This run uses the IHP SG13G2 PDK with a modified .lib file. The gates' delay, capacitance and power values were changed, so the results differ from those of the original IHP SG13G2. The other PDK files (.lef, .gds, wire RC) are unchanged.

### config.mk
export PLATFORM = ihp-sg13g2
export DESIGN_NAME = descriptor_streamer_flat
export DESIGN_NICKNAME = d
export VERILOG_FILES = /design/src/rtl/descriptor_streamer_pkg.sv /design/src/rtl/descriptor_streamer_if.sv /design/src/rtl/descriptor_streamer.sv /design/src/flat_wrapper.sv
export SDC_FILE = /design/constraint.sdc
export NUM_CORES = 1
export LEC_CHECK = 0
export BUFFER_PORTS_ARGS = -buffer_cell sg13g2_buf_2
export CAP_MARGIN = 20
export CORE_ASPECT_RATIO = 0.75
export CORE_UTILIZATION = 58
export DETAILED_ROUTE_END_ITERATION = 8
export LIB_FILES = /design/modified/sg13g2_stdcell_typ_1p20V_25C.lib
export MAX_ROUTING_LAYER = Metal4
export PLACE_DENSITY = 0.91
export REMOVE_ABC_BUFFERS = 1
export SYNTH_ARGS = -nofsm -noshare
export SYNTH_HDL_FRONTEND = slang
export SYNTH_SLANG_ARGS = --single-unit
export TNS_END_PERCENT = 5
### constraint.sdc
create_clock -name clk -period 1.8 [get_ports clk]
set_input_delay 0.18 -clock clk [delete_from_list [all_inputs] [get_ports clk]]
set_output_delay 0.18 -clock clk [all_outputs]
set_load 0.01 [all_outputs]
### src/rtl/descriptor_streamer_pkg.sv
// Shared constants for the EP0 descriptor data-stage streamer: FSM state
// codes, default packet size and USB data PIDs.
package descriptor_streamer_pkg;

  localparam int MAX_PKT_DEF = 8;

  localparam logic [2:0] ST_IDLE     = 3'd0;
  localparam logic [2:0] ST_WAIT_IN  = 3'd1;
  localparam logic [2:0] ST_FETCH    = 3'd2;
  localparam logic [2:0] ST_SEND     = 3'd3;
  localparam logic [2:0] ST_WAIT_ACK = 3'd4;

  localparam logic [3:0] PID_DATA0 = 4'b0011;
  localparam logic [3:0] PID_DATA1 = 4'b1011;

  function automatic logic [3:0] next_pid(input logic [3:0] pid);
    return (pid == PID_DATA1) ? PID_DATA0 : PID_DATA1;
  endfunction

endpackage

### src/rtl/descriptor_streamer_if.sv
// Byte stream from the descriptor streamer to the TX packetiser.
interface descriptor_streamer_if;

  logic       tx_valid;
  logic       tx_ready;
  logic [7:0] tx_data;
  logic       tx_last;
  logic       tx_zlp;
  logic       tx_pid_data1;

  modport master (
    output tx_valid, tx_data, tx_last, tx_zlp, tx_pid_data1,
    input  tx_ready
  );

  modport slave (
    input  tx_valid, tx_data, tx_last, tx_zlp, tx_pid_data1,
    output tx_ready
  );

endinterface

### src/rtl/descriptor_streamer.sv
// EP0 IN data-stage engine: walks the descriptor ROM in max-packet chunks,
// handles DATA0/DATA1 toggling, retransmission and the trailing ZLP.
//
// state       | meaning
// ------------+----------------------------------------------------------
// ST_IDLE     | no data stage active, waiting for start
// ST_WAIT_IN  | waiting for an IN token for the next packet
// ST_FETCH    | ROM read in flight for the current byte
// ST_SEND     | byte or ZLP presented to the transmitter
// ST_WAIT_ACK | packet sent, waiting for host ACK (or a repeated IN)
module descriptor_streamer
  import descriptor_streamer_pkg::*;
#(
  parameter int ADDR_W  = 10,
  parameter int LEN_W   = 16,
  parameter int MAX_PKT = MAX_PKT_DEF
) (
  input  logic                 clk,
  input  logic                 rst_n,
  input  logic                 start,
  input  logic [ADDR_W-1:0]    start_addr,
  input  logic [LEN_W-1:0]     desc_len,
  input  logic [LEN_W-1:0]     req_len,
  input  logic                 abort,
  input  logic                 pkt_req,
  input  logic                 pkt_ack,
  output logic [ADDR_W-1:0]    rom_addr,
  input  logic [7:0]           rom_data,
  descriptor_streamer_if.master tx,
  output logic                 busy,
  output logic                 done
);

  localparam int PKT_LOG = $clog2(MAX_PKT);
  localparam int PKT_W   = PKT_LOG + 1;

  logic [2:0]        state;
  logic [ADDR_W-1:0] base;
  logic [LEN_W-1:0]  remaining;
  logic [PKT_W-1:0]  pkt_len;
  logic [PKT_W-1:0]  cnt;
  logic [3:0]        cur_pid;
  logic              zlp_pend;
  logic              cur_zlp;

  logic [LEN_W-1:0]  total;
  logic [PKT_W-1:0]  next_len;
  logic [LEN_W-1:0]  rem_after;
  logic              last_byte;

  always_comb begin
    total     = (desc_len < req_len) ? desc_len : req_len;
    next_len  = (remaining >= LEN_W'(MAX_PKT)) ? PKT_W'(MAX_PKT) : remaining[PKT_W-1:0];
    rem_after = remaining - LEN_W'(pkt_len);
    last_byte = cur_zlp || (cnt == pkt_len - PKT_W'(1));
  end

  assign tx.tx_valid     = (state == ST_SEND);
  assign tx.tx_data      = rom_data;
  assign tx.tx_last      = (state == ST_SEND) && last_byte;
  assign tx.tx_zlp       = (state == ST_SEND) && cur_zlp;
  assign tx.tx_pid_data1 = (cur_pid == PID_DATA1);
  assign busy            = (state != ST_IDLE);

  always_ff @(posedge clk or negedge rst_n) begin
    if (!rst_n) begin
      state     <= ST_IDLE;
      base      <= '0;
      remaining <= '0;
      pkt_len   <= '0;
      cnt       <= '0;
      cur_pid   <= PID_DATA0;
      zlp_pend  <= 1'b0;
      cur_zlp   <= 1'b0;
      rom_addr  <= '0;
      done      <= 1'b0;
    end else begin
      done <= 1'b0;
      if (abort) begin
        state <= ST_IDLE;
      end else begin
        case (state)
          ST_IDLE: begin
            if (start) begin
              base      <= start_addr;
              remaining <= total;
              cur_pid   <= PID_DATA1;
              // A short transfer ending on a packet boundary needs a ZLP
              zlp_pend  <= (total < req_len) && (total[PKT_LOG-1:0] == '0);
              if (total == '0 && req_len == '0) done <= 1'b1;
              else                              state <= ST_WAIT_IN;
            end
          end
          ST_WAIT_IN: begin
            if (pkt_req) begin
              pkt_len <= next_len;
              cnt     <= '0;
              if (next_len == '0) begin
                cur_zlp <= 1'b1;
                state   <= ST_SEND;
              end else begin
                cur_zlp  <= 1'b0;
                rom_addr <= base;
                state    <= ST_FETCH;
              end
            end
          end
          ST_FETCH: state <= ST_SEND;
          ST_SEND: begin
            if (tx.tx_ready) begin
              if (last_byte) begin
                state <= ST_WAIT_ACK;
              end else begin
                cnt      <= cnt + PKT_W'(1);
                rom_addr <= base + ADDR_W'(cnt) + ADDR_W'(1);
                state    <= ST_FETCH;
              end
            end
          end
          ST_WAIT_ACK: begin
            if (pkt_ack) begin
              base      <= base + ADDR_W'(pkt_len);
              remaining <= rem_after;
              cur_pid   <= next_pid(cur_pid);
              if (cur_zlp || (rem_after == '0 && !zlp_pend)) begin
                done  <= 1'b1;
                state <= ST_IDLE;
              end else begin
                if (rem_after == '0) zlp_pend <= 1'b0;
                state <= ST_WAIT_IN;
              end
            end else if (pkt_req) begin
              // Host missed our data: replay the same packet, same PID
              cnt <= '0;
              if (cur_zlp) begin
                state <= ST_SEND;
              end else begin
                rom_addr <= base;
                state    <= ST_FETCH;
              end
            end
          end
          default: state <= ST_IDLE;
        endcase
      end
    end
  end

endmodule

### src/flat_wrapper.sv
// flat-port wrapper written by rule: the top's interface ports become plain ports
module descriptor_streamer_flat import descriptor_streamer_pkg::*;
#(
  parameter int ADDR_W  = 10,
  parameter int LEN_W   = 16,
  parameter int MAX_PKT = MAX_PKT_DEF
)
  (clk, rst_n, start, start_addr, desc_len, req_len, abort, pkt_req, pkt_ack, rom_addr, rom_data, busy, done, tx_tx_valid, tx_tx_data, tx_tx_last, tx_tx_zlp, tx_tx_pid_data1, tx_tx_ready);
  descriptor_streamer_if tx_i ();
  input  logic clk;
  input  logic rst_n;
  input  logic start;
  input  logic [ADDR_W-1:0] start_addr;
  input  logic [LEN_W-1:0] desc_len;
  input  logic [LEN_W-1:0] req_len;
  input  logic abort;
  input  logic pkt_req;
  input  logic pkt_ack;
  output logic [ADDR_W-1:0] rom_addr;
  input  logic [7:0] rom_data;
  output logic busy;
  output logic done;
  output wire logic [$bits(tx_i.tx_valid)-1:0] tx_tx_valid;
  output wire logic [$bits(tx_i.tx_data)-1:0] tx_tx_data;
  output wire logic [$bits(tx_i.tx_last)-1:0] tx_tx_last;
  output wire logic [$bits(tx_i.tx_zlp)-1:0] tx_tx_zlp;
  output wire logic [$bits(tx_i.tx_pid_data1)-1:0] tx_tx_pid_data1;
  input wire logic [$bits(tx_i.tx_ready)-1:0] tx_tx_ready;
  assign tx_tx_valid = tx_i.tx_valid;
  assign tx_tx_data = tx_i.tx_data;
  assign tx_tx_last = tx_i.tx_last;
  assign tx_tx_zlp = tx_i.tx_zlp;
  assign tx_tx_pid_data1 = tx_i.tx_pid_data1;
  assign tx_i.tx_ready = tx_tx_ready;
  descriptor_streamer #(.ADDR_W(ADDR_W), .LEN_W(LEN_W), .MAX_PKT(MAX_PKT)) u_core (.clk(clk), .rst_n(rst_n), .start(start), .start_addr(start_addr), .desc_len(desc_len), .req_len(req_len), .abort(abort), .pkt_req(pkt_req), .pkt_ack(pkt_ack), .rom_addr(rom_addr), .rom_data(rom_data), .tx(tx_i), .busy(busy), .done(done));
endmodule
### ihp-sg13g2_excerpts/config.mk
# Excerpt of ihp-sg13g2/config.mk
# A value set with ?= is a default, which the design's own settings replace.
export DONT_USE_CELLS += \
sg13g2_lgcp_1 \
sg13g2_sighold \
sg13g2_slgcp_1 \
sg13g2_dfrbp_2
export IO_PLACER_V ?= Metal2
export IO_PLACER_H ?= Metal3
export CORE_MARGIN ?= 17.5
export PLACE_DENSITY ?= 0.65
export MIN_ROUTING_LAYER    ?= Metal2
export MAX_ROUTING_LAYER    ?= Metal5
### ihp-sg13g2_excerpts/tech.lef
# Excerpt of ihp-sg13g2/lef/sg13g2_tech.lef
LAYER Metal1
  TYPE ROUTING ;
  DIRECTION HORIZONTAL ;
  PITCH 0.42 ;
  WIDTH 0.16 ;
END Metal1
LAYER Metal2
  TYPE ROUTING ;
  DIRECTION VERTICAL ;
  PITCH 0.48 ;
  WIDTH 0.20 ;
END Metal2
LAYER Metal3
  TYPE ROUTING ;
  DIRECTION HORIZONTAL ;
  PITCH 0.42 ;
  WIDTH 0.20 ;
END Metal3
LAYER Metal4
  TYPE ROUTING ;
  DIRECTION VERTICAL ;
  PITCH 0.48 ;
  WIDTH 0.20 ;
END Metal4
LAYER Metal5
  TYPE ROUTING ;
  DIRECTION HORIZONTAL ;
  PITCH 0.42 ;
  WIDTH 0.20 ;
END Metal5
# Excerpt of ihp-sg13g2/lef/sg13g2_stdcell.lef
SITE CoreSite
  CLASS CORE ;
  SIZE 0.48 BY 3.78 ;
END CoreSite
### ihp-sg13g2_excerpts/setRC.tcl
# Excerpt of ihp-sg13g2/setRC.tcl
# Resistance in kohm and capacitance in pF, per um of wire. Final timing uses extracted values instead.
set_layer_rc -layer Metal2 -resistance 2.53519E-03 -capacitance 1.69121E-04
set_layer_rc -layer Metal3 -resistance 1.54329E-03 -capacitance 1.82832E-04
set_layer_rc -layer Metal4 -resistance 6.31424E-04 -capacitance 1.66454E-04
set_layer_rc -layer Metal5 -resistance 6.84051E-04 -capacitance 8.57431E-05
set_wire_rc -signal -resistance 2.07259E-03 -capacitance 1.73072E-04
set_wire_rc -clock -resistance 2.48603E-03 -capacitance 1.44812E-04
### ihp-sg13g2_excerpts/modified/cells.lib
/* modified .lib: these are not the original PDK's values */
/* Excerpt of the modified library that the flow read. It holds, for a selection of cell families,
   the type with the most total area after synthesis. Some cells of the worst setup path after
   layout are included. Delay tables are given for some arcs of that path, cut to the rows and
   columns near its slews and loads. Of an arc's conditions, only those that set its delay on the
   path are kept. Further tables are examples, with their first few index points only. Everything
   else is left out. */
/* /design/modified/sg13g2_stdcell_typ_1p20V_25C.lib (modified) */
library (sg13g2_stdcell_typ_1p20V_25C) {
  delay_model : table_lookup;
  capacitive_load_unit (1,pf);
  leakage_power_unit : "1pW";
  time_unit : "1ns";
  voltage_unit : "1V";
  nom_voltage : 1.2;
  power_lut_template (POWER_7x7ds1) {
    variable_1 : input_transition_time;
    variable_2 : total_output_net_capacitance;
  }
  lu_table_template (TIMING_DELAY_7x7ds1) {
    variable_1 : input_net_transition;
    variable_2 : total_output_net_capacitance;
  }
  power_lut_template (passive_POWER_7x1ds1) {
    variable_1 : input_transition_time;
  }
  cell (sg13g2_a21oi_1) {
    area : 9.072;
    cell_leakage_power : 116.767;
    pin (Y) {
      direction : "output";
      function : "!((A1*A2)+B1)";
    }
    pin (A1) {
      direction : "input";
      capacitance : 0.00256183;
      rise_capacitance : 0.00253803;
      fall_capacitance : 0.00258563;
    }
    pin (A2) {
      direction : "input";
      capacitance : 0.00259207;
      rise_capacitance : 0.00263145;
      fall_capacitance : 0.00255269;
    }
    pin (B1) {
      direction : "input";
      capacitance : 0.00244655;
      rise_capacitance : 0.00250648;
      fall_capacitance : 0.00238662;
    }
  }
  cell (sg13g2_a221oi_1) {
    area : 14.5152;
    pin (Y) {
      direction : "output";
      function : "!((A1*A2)+(B1*B2)+C1)";
      timing () {
        related_pin : "C1";
        timing_sense : negative_unate;
        timing_type : combinational;
        when : "(!A1 * !A2 * B1 * !B2)";
        cell_rise (TIMING_DELAY_7x7ds1) {
          index_1 ("0.0186, 0.0966, 0.174");
          index_2 ("0.001, 0.0234");
          values ( \
            "0.0620521, 0.232443", \
            "0.0910181, 0.265384", \
            "0.111478, 0.298092" \
          );
        }
      }
    }
    pin (A1) {
      direction : "input";
      capacitance : 0.00252157;
      rise_capacitance : 0.00250006;
      fall_capacitance : 0.00254307;
    }
    pin (A2) {
      direction : "input";
      capacitance : 0.0025521;
      rise_capacitance : 0.00259315;
      fall_capacitance : 0.00251106;
    }
    pin (B1) {
      direction : "input";
      capacitance : 0.00248585;
      rise_capacitance : 0.00247878;
      fall_capacitance : 0.00249292;
    }
    pin (B2) {
      direction : "input";
      capacitance : 0.0025675;
      rise_capacitance : 0.00262246;
      fall_capacitance : 0.00251255;
    }
    pin (C1) {
      direction : "input";
      capacitance : 0.00242752;
      rise_capacitance : 0.00249336;
      fall_capacitance : 0.00236167;
    }
  }
  cell (sg13g2_and2_2) {
    area : 10.8864;
    pin (X) {
      direction : "output";
      function : "(A*B)";
      timing () {
        related_pin : "B";
        timing_sense : positive_unate;
        timing_type : combinational;
        cell_rise (TIMING_DELAY_7x7ds1) {
          index_1 ("0.0186, 0.0966, 0.174");
          index_2 ("0.001, 0.0468");
          values ( \
            "0.0578757, 0.110026", \
            "0.0803906, 0.133014", \
            "0.0968874, 0.150686" \
          );
        }
      }
    }
    pin (A) {
      direction : "input";
      capacitance : 0.00251325;
      rise_capacitance : 0.00251721;
      fall_capacitance : 0.00250928;
    }
    pin (B) {
      direction : "input";
      capacitance : 0.00252769;
      rise_capacitance : 0.0025853;
      fall_capacitance : 0.00247008;
    }
  }
  cell (sg13g2_and4_1) {
    area : 14.5152;
    cell_leakage_power : 194.444;
    pin (X) {
      direction : "output";
      function : "(A*B*C*D)";
    }
    pin (A) {
      direction : "input";
      capacitance : 0.00234607;
      rise_capacitance : 0.00233284;
      fall_capacitance : 0.00235931;
    }
    pin (B) {
      direction : "input";
      capacitance : 0.00247083;
      rise_capacitance : 0.00250496;
      fall_capacitance : 0.0024367;
    }
    pin (C) {
      direction : "input";
      capacitance : 0.00246628;
      rise_capacitance : 0.00250962;
      fall_capacitance : 0.00242294;
    }
    pin (D) {
      direction : "input";
      capacitance : 0.00247416;
      rise_capacitance : 0.00252685;
      fall_capacitance : 0.00242146;
    }
  }
  cell (sg13g2_buf_1) {
    area : 7.2576;
    cell_leakage_power : 197.467;
    pin (X) {
      direction : "output";
      function : "A";
      timing () {
        related_pin : "A";
        timing_sense : positive_unate;
        timing_type : combinational;
        cell_rise (TIMING_DELAY_7x7ds1) {
          index_1 ("0.0966, 0.174, 0.3294");
          index_2 ("0.0234, 0.039, 0.0648");
          values ( \
            "0.165643, 0.214091, 0.293806", \
            "0.189565, 0.237921, 0.31777", \
            "0.225001, 0.273266, 0.352755" \
          );
        }
      }
    }
    pin (A) {
      direction : "input";
      capacitance : 0.00181071;
      rise_capacitance : 0.00183418;
      fall_capacitance : 0.00178724;
    }
  }
  cell (sg13g2_dfrbpq_1) {
    area : 48.9888;
    cell_leakage_power : 786.195;
    pin (Q) {
      direction : "output";
      function : "IQ";
      timing () {
        related_pin : "CLK";
        timing_sense : non_unate;
        timing_type : rising_edge;
        cell_rise (TIMING_DELAY_7x7ds1) {
          index_1 ("0.0186, 0.0966");
          index_2 ("0.001, 0.0234");
          values ( \
            "0.148496, 0.210478", \
            "0.184189, 0.246717" \
          );
        }
      }
    }
    pin (CLK) {
      direction : "input";
      capacitance : 0.00224344;
      rise_capacitance : 0.00240517;
      fall_capacitance : 0.00205475;
      internal_power () {
        rise_power (passive_POWER_7x1ds1) {
          index_1 ("0.0186, 0.0966");
          values ( \
            "0.00872697, 0.0084218" \
          );
        }
      }
    }
    pin (D) {
      direction : "input";
      capacitance : 0.00114989;
      rise_capacitance : 0.00114172;
      fall_capacitance : 0.00115807;
    }
    pin (RESET_B) {
      direction : "input";
      capacitance : 0.00412019;
      rise_capacitance : 0.00412824;
      fall_capacitance : 0.00411349;
    }
    ff (IQ,IQN) {
      clear : "RESET_B'";
      clocked_on : "CLK";
      next_state : "D";
    }
  }
  cell (sg13g2_inv_1) {
    area : 5.4432;
    cell_leakage_power : 72.4537;
    pin (Y) {
      direction : "output";
      function : "!(A)";
      timing () {
        related_pin : "A";
        timing_sense : negative_unate;
        timing_type : combinational;
        cell_rise (TIMING_DELAY_7x7ds1) {
          index_1 ("0.0186, 0.0966, 0.174");
          index_2 ("0.001, 0.0234, 0.039");
          values ( \
            "0.01748, 0.0721624, 0.108916", \
            "0.0338584, 0.108272, 0.146491", \
            "0.0420404, 0.136876, 0.179551" \
          );
        }
      }
    }
    pin (A) {
      direction : "input";
      capacitance : 0.00283878;
      rise_capacitance : 0.00289001;
      fall_capacitance : 0.00278755;
    }
  }
  cell (sg13g2_mux2_1) {
    area : 18.144;
    cell_leakage_power : 288.217;
    pin (X) {
      direction : "output";
      function : "(!S*A0)+(S*A1)";
      timing () {
        related_pin : "S";
        timing_sense : negative_unate;
        timing_type : combinational;
        when : "(A0 * !A1)";
        cell_fall (TIMING_DELAY_7x7ds1) {
          index_1 ("0.0186, 0.0966, 0.174, 0.3294");
          index_2 ("0.001, 0.0234, 0.039");
          values ( \
            "0.144151, 0.212871, 0.250443", \
            "0.178872, 0.247517, 0.285216", \
            "0.200997, 0.269519, 0.307373", \
            "0.232733, 0.301354, 0.339103" \
          );
        }
      }
      internal_power () {
        related_pin : "S";
        rise_power (POWER_7x7ds1) {
          index_1 ("0.0186, 0.0966, 0.174");
          index_2 ("0.001, 0.0234");
          values ( \
            "0.00916754, 0.00955194", \
            "0.00907528, 0.0094402", \
            "0.00904377, 0.00933718" \
          );
        }
      }
    }
    pin (A0) {
      direction : "input";
      capacitance : 0.00314202;
      rise_capacitance : 0.00319;
      fall_capacitance : 0.00309403;
    }
    pin (A1) {
      direction : "input";
      capacitance : 0.00325961;
      rise_capacitance : 0.0033074;
      fall_capacitance : 0.00321182;
    }
    pin (S) {
      direction : "input";
      capacitance : 0.00570685;
      rise_capacitance : 0.00575915;
      fall_capacitance : 0.00565455;
    }
  }
  cell (sg13g2_nand2_1) {
    area : 7.2576;
    cell_leakage_power : 88.5577;
    pin (Y) {
      direction : "output";
      function : "!(A*B)";
      timing () {
        related_pin : "A";
        timing_sense : negative_unate;
        timing_type : combinational;
        cell_rise (TIMING_DELAY_7x7ds1) {
          index_1 ("0.0186, 0.0966");
          index_2 ("0.001, 0.0234");
          values ( \
            "0.0149939, 0.0573278", \
            "0.0288457, 0.0854786" \
          );
        }
      }
    }
    pin (A) {
      direction : "input";
      capacitance : 0.00236646;
      rise_capacitance : 0.00240066;
      fall_capacitance : 0.00233226;
    }
    pin (B) {
      direction : "input";
      capacitance : 0.00244206;
      rise_capacitance : 0.00253874;
      fall_capacitance : 0.00234536;
    }
  }
  cell (sg13g2_nor2_1) {
    area : 7.2576;
    cell_leakage_power : 92.0451;
    pin (Y) {
      direction : "output";
      function : "!(A+B)";
      timing () {
        related_pin : "A";
        timing_sense : negative_unate;
        timing_type : combinational;
        cell_rise (TIMING_DELAY_7x7ds1) {
          index_1 ("0.0186, 0.0966");
          index_2 ("0.001, 0.0234");
          values ( \
            "0.0343973, 0.141792", \
            "0.0538007, 0.167313" \
          );
        }
      }
    }
    pin (A) {
      direction : "input";
      capacitance : 0.00352719;
      rise_capacitance : 0.00349413;
      fall_capacitance : 0.00356025;
    }
    pin (B) {
      direction : "input";
      capacitance : 0.00338611;
      rise_capacitance : 0.00347161;
      fall_capacitance : 0.00330059;
    }
  }
  cell (sg13g2_o21ai_1) {
    area : 9.072;
    cell_leakage_power : 250.747;
    pin (Y) {
      direction : "output";
      function : "!((A1+A2)*B1)";
      timing () {
        related_pin : "A2";
        timing_sense : negative_unate;
        timing_type : combinational;
        cell_fall (TIMING_DELAY_7x7ds1) {
          index_1 ("0.0186, 0.0966");
          index_2 ("0.001, 0.0234");
          values ( \
            "0.0267392, 0.0908976", \
            "0.0425446, 0.114744" \
          );
        }
      }
      internal_power () {
        related_pin : "B1";
        rise_power (POWER_7x7ds1) {
          index_1 ("0.0186, 0.0966");
          index_2 ("0.001, 0.0234");
          values ( \
            "0.00160531, 0.00209212", \
            "0.00145993, 0.00186839" \
          );
        }
      }
    }
    pin (A1) {
      direction : "input";
      capacitance : 0.00384357;
      rise_capacitance : 0.00394917;
      fall_capacitance : 0.00373797;
    }
    pin (A2) {
      direction : "input";
      capacitance : 0.00380828;
      rise_capacitance : 0.0040214;
      fall_capacitance : 0.00359517;
    }
    pin (B1) {
      direction : "input";
      capacitance : 0.00365898;
      rise_capacitance : 0.00376157;
      fall_capacitance : 0.00355639;
    }
  }
  cell (sg13g2_or2_1) {
    area : 9.072;
    cell_leakage_power : 194.173;
    pin (X) {
      direction : "output";
      function : "(A+B)";
      timing () {
        related_pin : "A";
        timing_sense : positive_unate;
        timing_type : combinational;
        cell_rise (TIMING_DELAY_7x7ds1) {
          index_1 ("0.0186, 0.0966, 0.174");
          index_2 ("0.001, 0.0234");
          values ( \
            "0.037202, 0.0807451", \
            "0.0617301, 0.105618", \
            "0.077548, 0.12201" \
          );
        }
      }
    }
    pin (A) {
      direction : "input";
      capacitance : 0.00222187;
      rise_capacitance : 0.00221337;
      fall_capacitance : 0.00223037;
    }
    pin (B) {
      direction : "input";
      capacitance : 0.00206741;
      rise_capacitance : 0.00211406;
      fall_capacitance : 0.00202074;
    }
  }
  cell (sg13g2_xnor2_1) {
    area : 14.5152;
    cell_leakage_power : 354.476;
    pin (Y) {
      direction : "output";
      function : "!(A^B)";
    }
    pin (A) {
      direction : "input";
      capacitance : 0.00477852;
      rise_capacitance : 0.00480673;
      fall_capacitance : 0.00475031;
    }
    pin (B) {
      direction : "input";
      capacitance : 0.00432506;
      rise_capacitance : 0.00434317;
      fall_capacitance : 0.00430696;
    }
  }
  cell (sg13g2_xor2_1) {
    area : 14.5152;
    pin (X) {
      direction : "output";
      function : "(A^B)";
      timing () {
        related_pin : "B";
        timing_sense : positive_unate;
        timing_type : combinational;
        when : "!A";
        cell_rise (TIMING_DELAY_7x7ds1) {
          index_1 ("0.0186, 0.0966, 0.174");
          index_2 ("0.001, 0.0234");
          values ( \
            "0.0883334, 0.239949", \
            "0.125288, 0.279466", \
            "0.150412, 0.304681" \
          );
        }
      }
    }
    pin (A) {
      direction : "input";
      capacitance : 0.00488348;
      rise_capacitance : 0.0049416;
      fall_capacitance : 0.00482535;
    }
    pin (B) {
      direction : "input";
      capacitance : 0.00436527;
      rise_capacitance : 0.00443425;
      fall_capacitance : 0.00429628;
    }
  }
}
Results with the modified .lib:
Use of the excerpt's cells after synthesis
instances and area
  cell                           number  area of all instances (um^2)
  dfrbpq_1                       51      2,498.4
  o21ai_1                        81      734.8
  mux2_1                         27      489.9
  nor2_1                         45      326.6
  a21oi_1                        33      299.4
  nand2_1                        39      283.0
  xnor2_1                        18      261.3
  inv_1                          47      255.8
  buf_1                          30      217.7
  a221oi_1                       10      145.2
  xor2_1                         5       72.6
  or2_1                          5       45.4
  and4_1                         2       29.0
  and2_2                         1       10.9
  types not in the excerpt (22)  143     1,664.9
  all cells                      537     7,334.9

Cell delays on the worst setup path of the routed design
Loads are pin plus wire capacitance. Wire resistance can move a delay away from a plain table lookup.

launch
  path type = register to register
  launch clock arrival = 0.2564 ns

arcs
  cell      timing arc  transitions   wire delay to the input (ns)  slew at the input (ns)  load capacitance (pF)  cell delay (ns)
  dfrbpq_1  CLK to Q    rise to rise  0.0000                        0.0541                  0.0094                 0.1879
  xor2_1    B to X      rise to rise  0.0001                        0.0453                  0.0126                 0.1797
  mux2_1    S to X      rise to fall  0.0002                        0.1506                  0.0038                 0.2029
  a21o_1    A2 to X     fall to fall  0.0000                        0.0386                  0.0062                 0.1260
  a21oi_2   A1 to Y     fall to rise  0.0001                        0.0364                  0.0195                 0.1060
  and2_2    B to X      rise to rise  0.0001                        0.1120                  0.0188                 0.1041
  o21ai_1   A2 to Y     rise to fall  0.0002                        0.0372                  0.0075                 0.0498
  a221oi_1  C1 to Y     fall to rise  0.0001                        0.0531                  0.0091                 0.1370
  buf_1     A to X      rise to rise  0.0001                        0.1799                  0.0426                 0.2500
  mux2_1    S to X      rise to fall  0.0007                        0.1988                  0.0056                 0.2201

at the end point
  data arrival time = 1.8215 ns
  required time = 1.9413 ns
  slack = 0.1198 ns

Results with the modified .lib:
==> summary.md <==
| Metric | Value |
|---|---|
| Clk_skew | `12.5 ps` |
| Initial antenna violation count | `0` |
| Die area | `21,800 sq um` |
| Post-route ant nets | `0` |
| Max Root-Sink Buffers | `2` |
| Max VDD drop | `0.00571 V` |
| Synth top area share | `between 30% and 40%` |
| Clock Power Share | `roughly 13%` |
| Largest cells by area after synthesis | `dfrbpq_1 34%, o21ai_1 10%, mux2_1 6.7%, nor2_1 4.5%, a21oi_1 4.1%` |
| Root Buffer | `buf_4` |
| Fillers | `620` |
| Die height | `between 100 and 150 microns` |
| MaxCap Viol Count | `0` |
| CTS tree | `built` |
| Cell variety after synth | `36` |
| Number of global-route vias before repair | `4,008` |
| Total I/O pin count | `81` |
| Startpoint types | `flip-flop` |
| First-pass GRT wire length | `24.4 mm` |
| Via count | `4,096` |
| Hpwl dp | `12.5 mm` |
| Endpoints failing setup | `0` |
| RD Place Congestion | `roughly 0.7` |
| Area Overhead vs Synth | `7.25%` |
| Largest net degree at the start of global routing | `9` |
| Fin crit share | `93.3%` |
| Max Slew Vio Count | `0` |
| Hold Startpoint | `start` |
| Tap cells | `0` |
| Logic pwr share | `31.6%` |
| Vias per inst | `about 6.7` |
| Mapped cell area | `7340 sq um` |
| Area leader, netlist | `dfrbpq_1` |
| Share of power burned in registers | `a little under three fifths` |
| CTS clk-pin slew, worst paths | `approximately 50 ps` |
| Ant diodes | `0` |
| Crit path buffers/inverters | `1` |
| CP Capture Type | `flip-flop` |
| Die W | `165 microns` |
| Core Rows | `25` |
| FF-to-FF setup slack | `about 120 ps` |
| Mapped Avg Cell Area | `around 14 sq um` |
| Critical path type | `flip-flop to flip-flop` |
| Syn Inst Count | `537` |
| Psw | `1000 uW` |
| Power per cell area | `396 nW/um^2` |
| Slowest-stage cell, CP | `buf_1` |
| Core region area | `around 12,000 sq um` |
| Commonest non-fill, non-tap cell in the layout | `o21ai_1` |
| Outcome | `completed` |
| Cts hold-fix bufs | `0` |
| All-layer global routing usage | `13.2%` |
| Primary FF master, synth | `dfrbpq_1` |
| Pre-CTS setup slack | `about 170 ps` |
| Grt ovf | `0` |
| Ratio of cells with drive above 1 in the final layout | `14.2%` |
| Setup repair bufs after CTS | `0` |
| H-tree depth | `3` |
| Clock buffer count from CTS | `9` |
| Final hold vios | `0` |
| Post-cts resize count | `0` |
| Reg2Reg Depth | `9` |
| Hold Crit Depth | `3` |
| YS warnings | `1` |
| Internal power | `2110 uW` |
| CP cell instances | `xor2_1, mux2_1, a21o_1, a21oi_2, and2_2, o21ai_1, a221oi_1, buf_1, mux2_1` |
| Hold Path Sink | `u_core.done` |
| Final Util | `64.2%` |
| Crit path arrival time | `1820 ps` |
| Effective utilization at floorplan | `59.9%` |
| RSZ-0062 raised after global routing | `false` |
| Worst-skew pair later-pin latency | `260 ps` |
| Worst Max-Slew Pin Slew | `roughly 310 ps` |
| CP required | `1940 ps` |
| Initial DRT Pass Iterations | `5` |
| Final #Nets | `about 670` |
| Initial DRC Count | `approximately 300` |
| Worst path max stage delay | `250 ps` |
| Worst-path fanout max | `6` |
| Fmax | `0.595 GHz` |
| Most common cell type on the critical path | `mux2_1` |
| P_leak | `0.448 uW` |
| Relative slew slack | `87.6%` |
| Wire per inst | `around 25 microns` |
| Minimum clock period | `1680 ps` |
| Max-fanout violation count | `0` |
| Cell family with most CP delay | `compound AO/OA/AOI/OAI gates` |
| Most frequent cells in the layout | `81 x o21ai_1, 70 x buf_2, 51 x dfrbpq_1` |
| Residual DRC | `0` |
| Hold Path Class | `input port to flip-flop` |
| Sw Share | `32.2%` |
| Clk sinks | `51` |
| Reg2Reg Capture Point | `u_core.rom_addr[3]` |
| IO Port Bufs | `64` |
| Final wirelength | `15.3 mm` |
| Worst setup margin | `120 ps` |
| Worst hold slack | `between 90 and 100 ps` |
| Seq/Total Area, Yosys | `about 34%` |
| Synth Register Bits | `51` |
| RR Startpoint | `u_core.cnt[3]` |
## per-stage QoR
step                area, sq um  power [uW]  setup TNS [ps]  instances
floorplan                  6800        2350            -429        490
global placement           7690        2660               0        597
detailed placement         7690        2720               0        597
CTS                        7870        3110               0        611
global route               7870        3320               0        611
finish                     7870        3120               0        611
## logic make-up after synthesis
group / Yosys count / share of synthesized area [%]
muxes: 27 / 6.68
DFF: 51 / 34.1
buffers and inverters: 94 / 10.8
AOI/OAI and AO/OA: 160 / 21.9
xor gates and xnor gates: 23 / 4.55
and+or+nand+nor: 182 / 22.0
## power groups by stage
| stage | registers, uW | clock network [uW] | logic [uW] |
|---|---|---|---|
| final | 1730 | 397 | 987 |
| after global routing | 1770 | 455 | 1090 |
| after CTS | 1730 | 409 | 973 |
| after detailed placement | 1740 | 0 | 973 |
| after global placement | 1730 | 0 | 927 |
| after floorplan | 1730 | 0 | 623 |
## Yosys cell counts (all sizes together), types with 3 or more instances
| library cell | n |
|---|---|
| or3 | 3 |
| a221oi | 10 |
| a22oi | 20 |
| nand3 | 14 |
| xor2 | 5 |
| dfrbpq | 51 |
| nor4 | 14 |
| a21oi | 36 |
| buf | 47 |
| o21ai | 81 |
| nand2 | 39 |
| nor2b | 13 |
| xnor2 | 18 |
| inv | 47 |
| a21o | 13 |
| nand2b | 18 |
| nor3 | 12 |
| and2 | 4 |
| or4 | 3 |
| nand4 | 5 |
| nor2 | 45 |
| or2 | 6 |
| mux2 | 27 |
## worst min-delay path, cell delays in order
cell and delay, ps:
buf_2 70, nand2_1 20, a21oi_1 50
## sequential cells by signal (all words and copies together), names as in the netlist
| signal | cells |
|---|---|
| u_core.cur_zlp | 1 |
| u_core.rom_addr | 10 |
| u_core.cur_pid | 1 |
| u_core.done | 1 |
| u_core.remaining | 16 |
| u_core.zlp_pend | 1 |
| u_core.base | 10 |
| u_core.state | 3 |
| u_core.pkt_len | 4 |
| u_core.cnt | 4 |
## layout make-up
cell class	instances	area, sq um	area share [%]
Multi-Input combinational cell	392	4040	51.4
Sequential cell	51	2500	31.8
Timing Repair Buffer	107	894	11.4
Inverter	47	256	3.25
Clock buffer	14	176	2.24
## worst max-delay path by stage
stage	end	depth (start not counted)	from	slack, ps
2_1_floorplan	u_core.rom_addr[0]	8	u_core.pkt_len[3]	-40
3_3_place_gp	u_core.rom_addr[9]	9	u_core.pkt_len[3]	240
3_5_place_dp	u_core.rom_addr[2]	9	u_core.pkt_len[3]	170
4_1_cts	u_core.rom_addr[3]	9	u_core.pkt_len[3]	140
5_1_grt	u_core.rom_addr[3]	9	u_core.cnt[3]	20
6_report	u_core.rom_addr[3]	9	u_core.cnt[3]	120
## metal layers
layer	wire (microns)	up-vias	part of all wire, %	track usage, %
Metal1	-	2037	-	-
Metal2	7150	1854	47	22.4
Metal3	7190	205	47	16.1
Metal4	925	0	6.1	0.248
Metal5	0	-	0	-
Note: power is estimated with default switching activity, not from simulation.
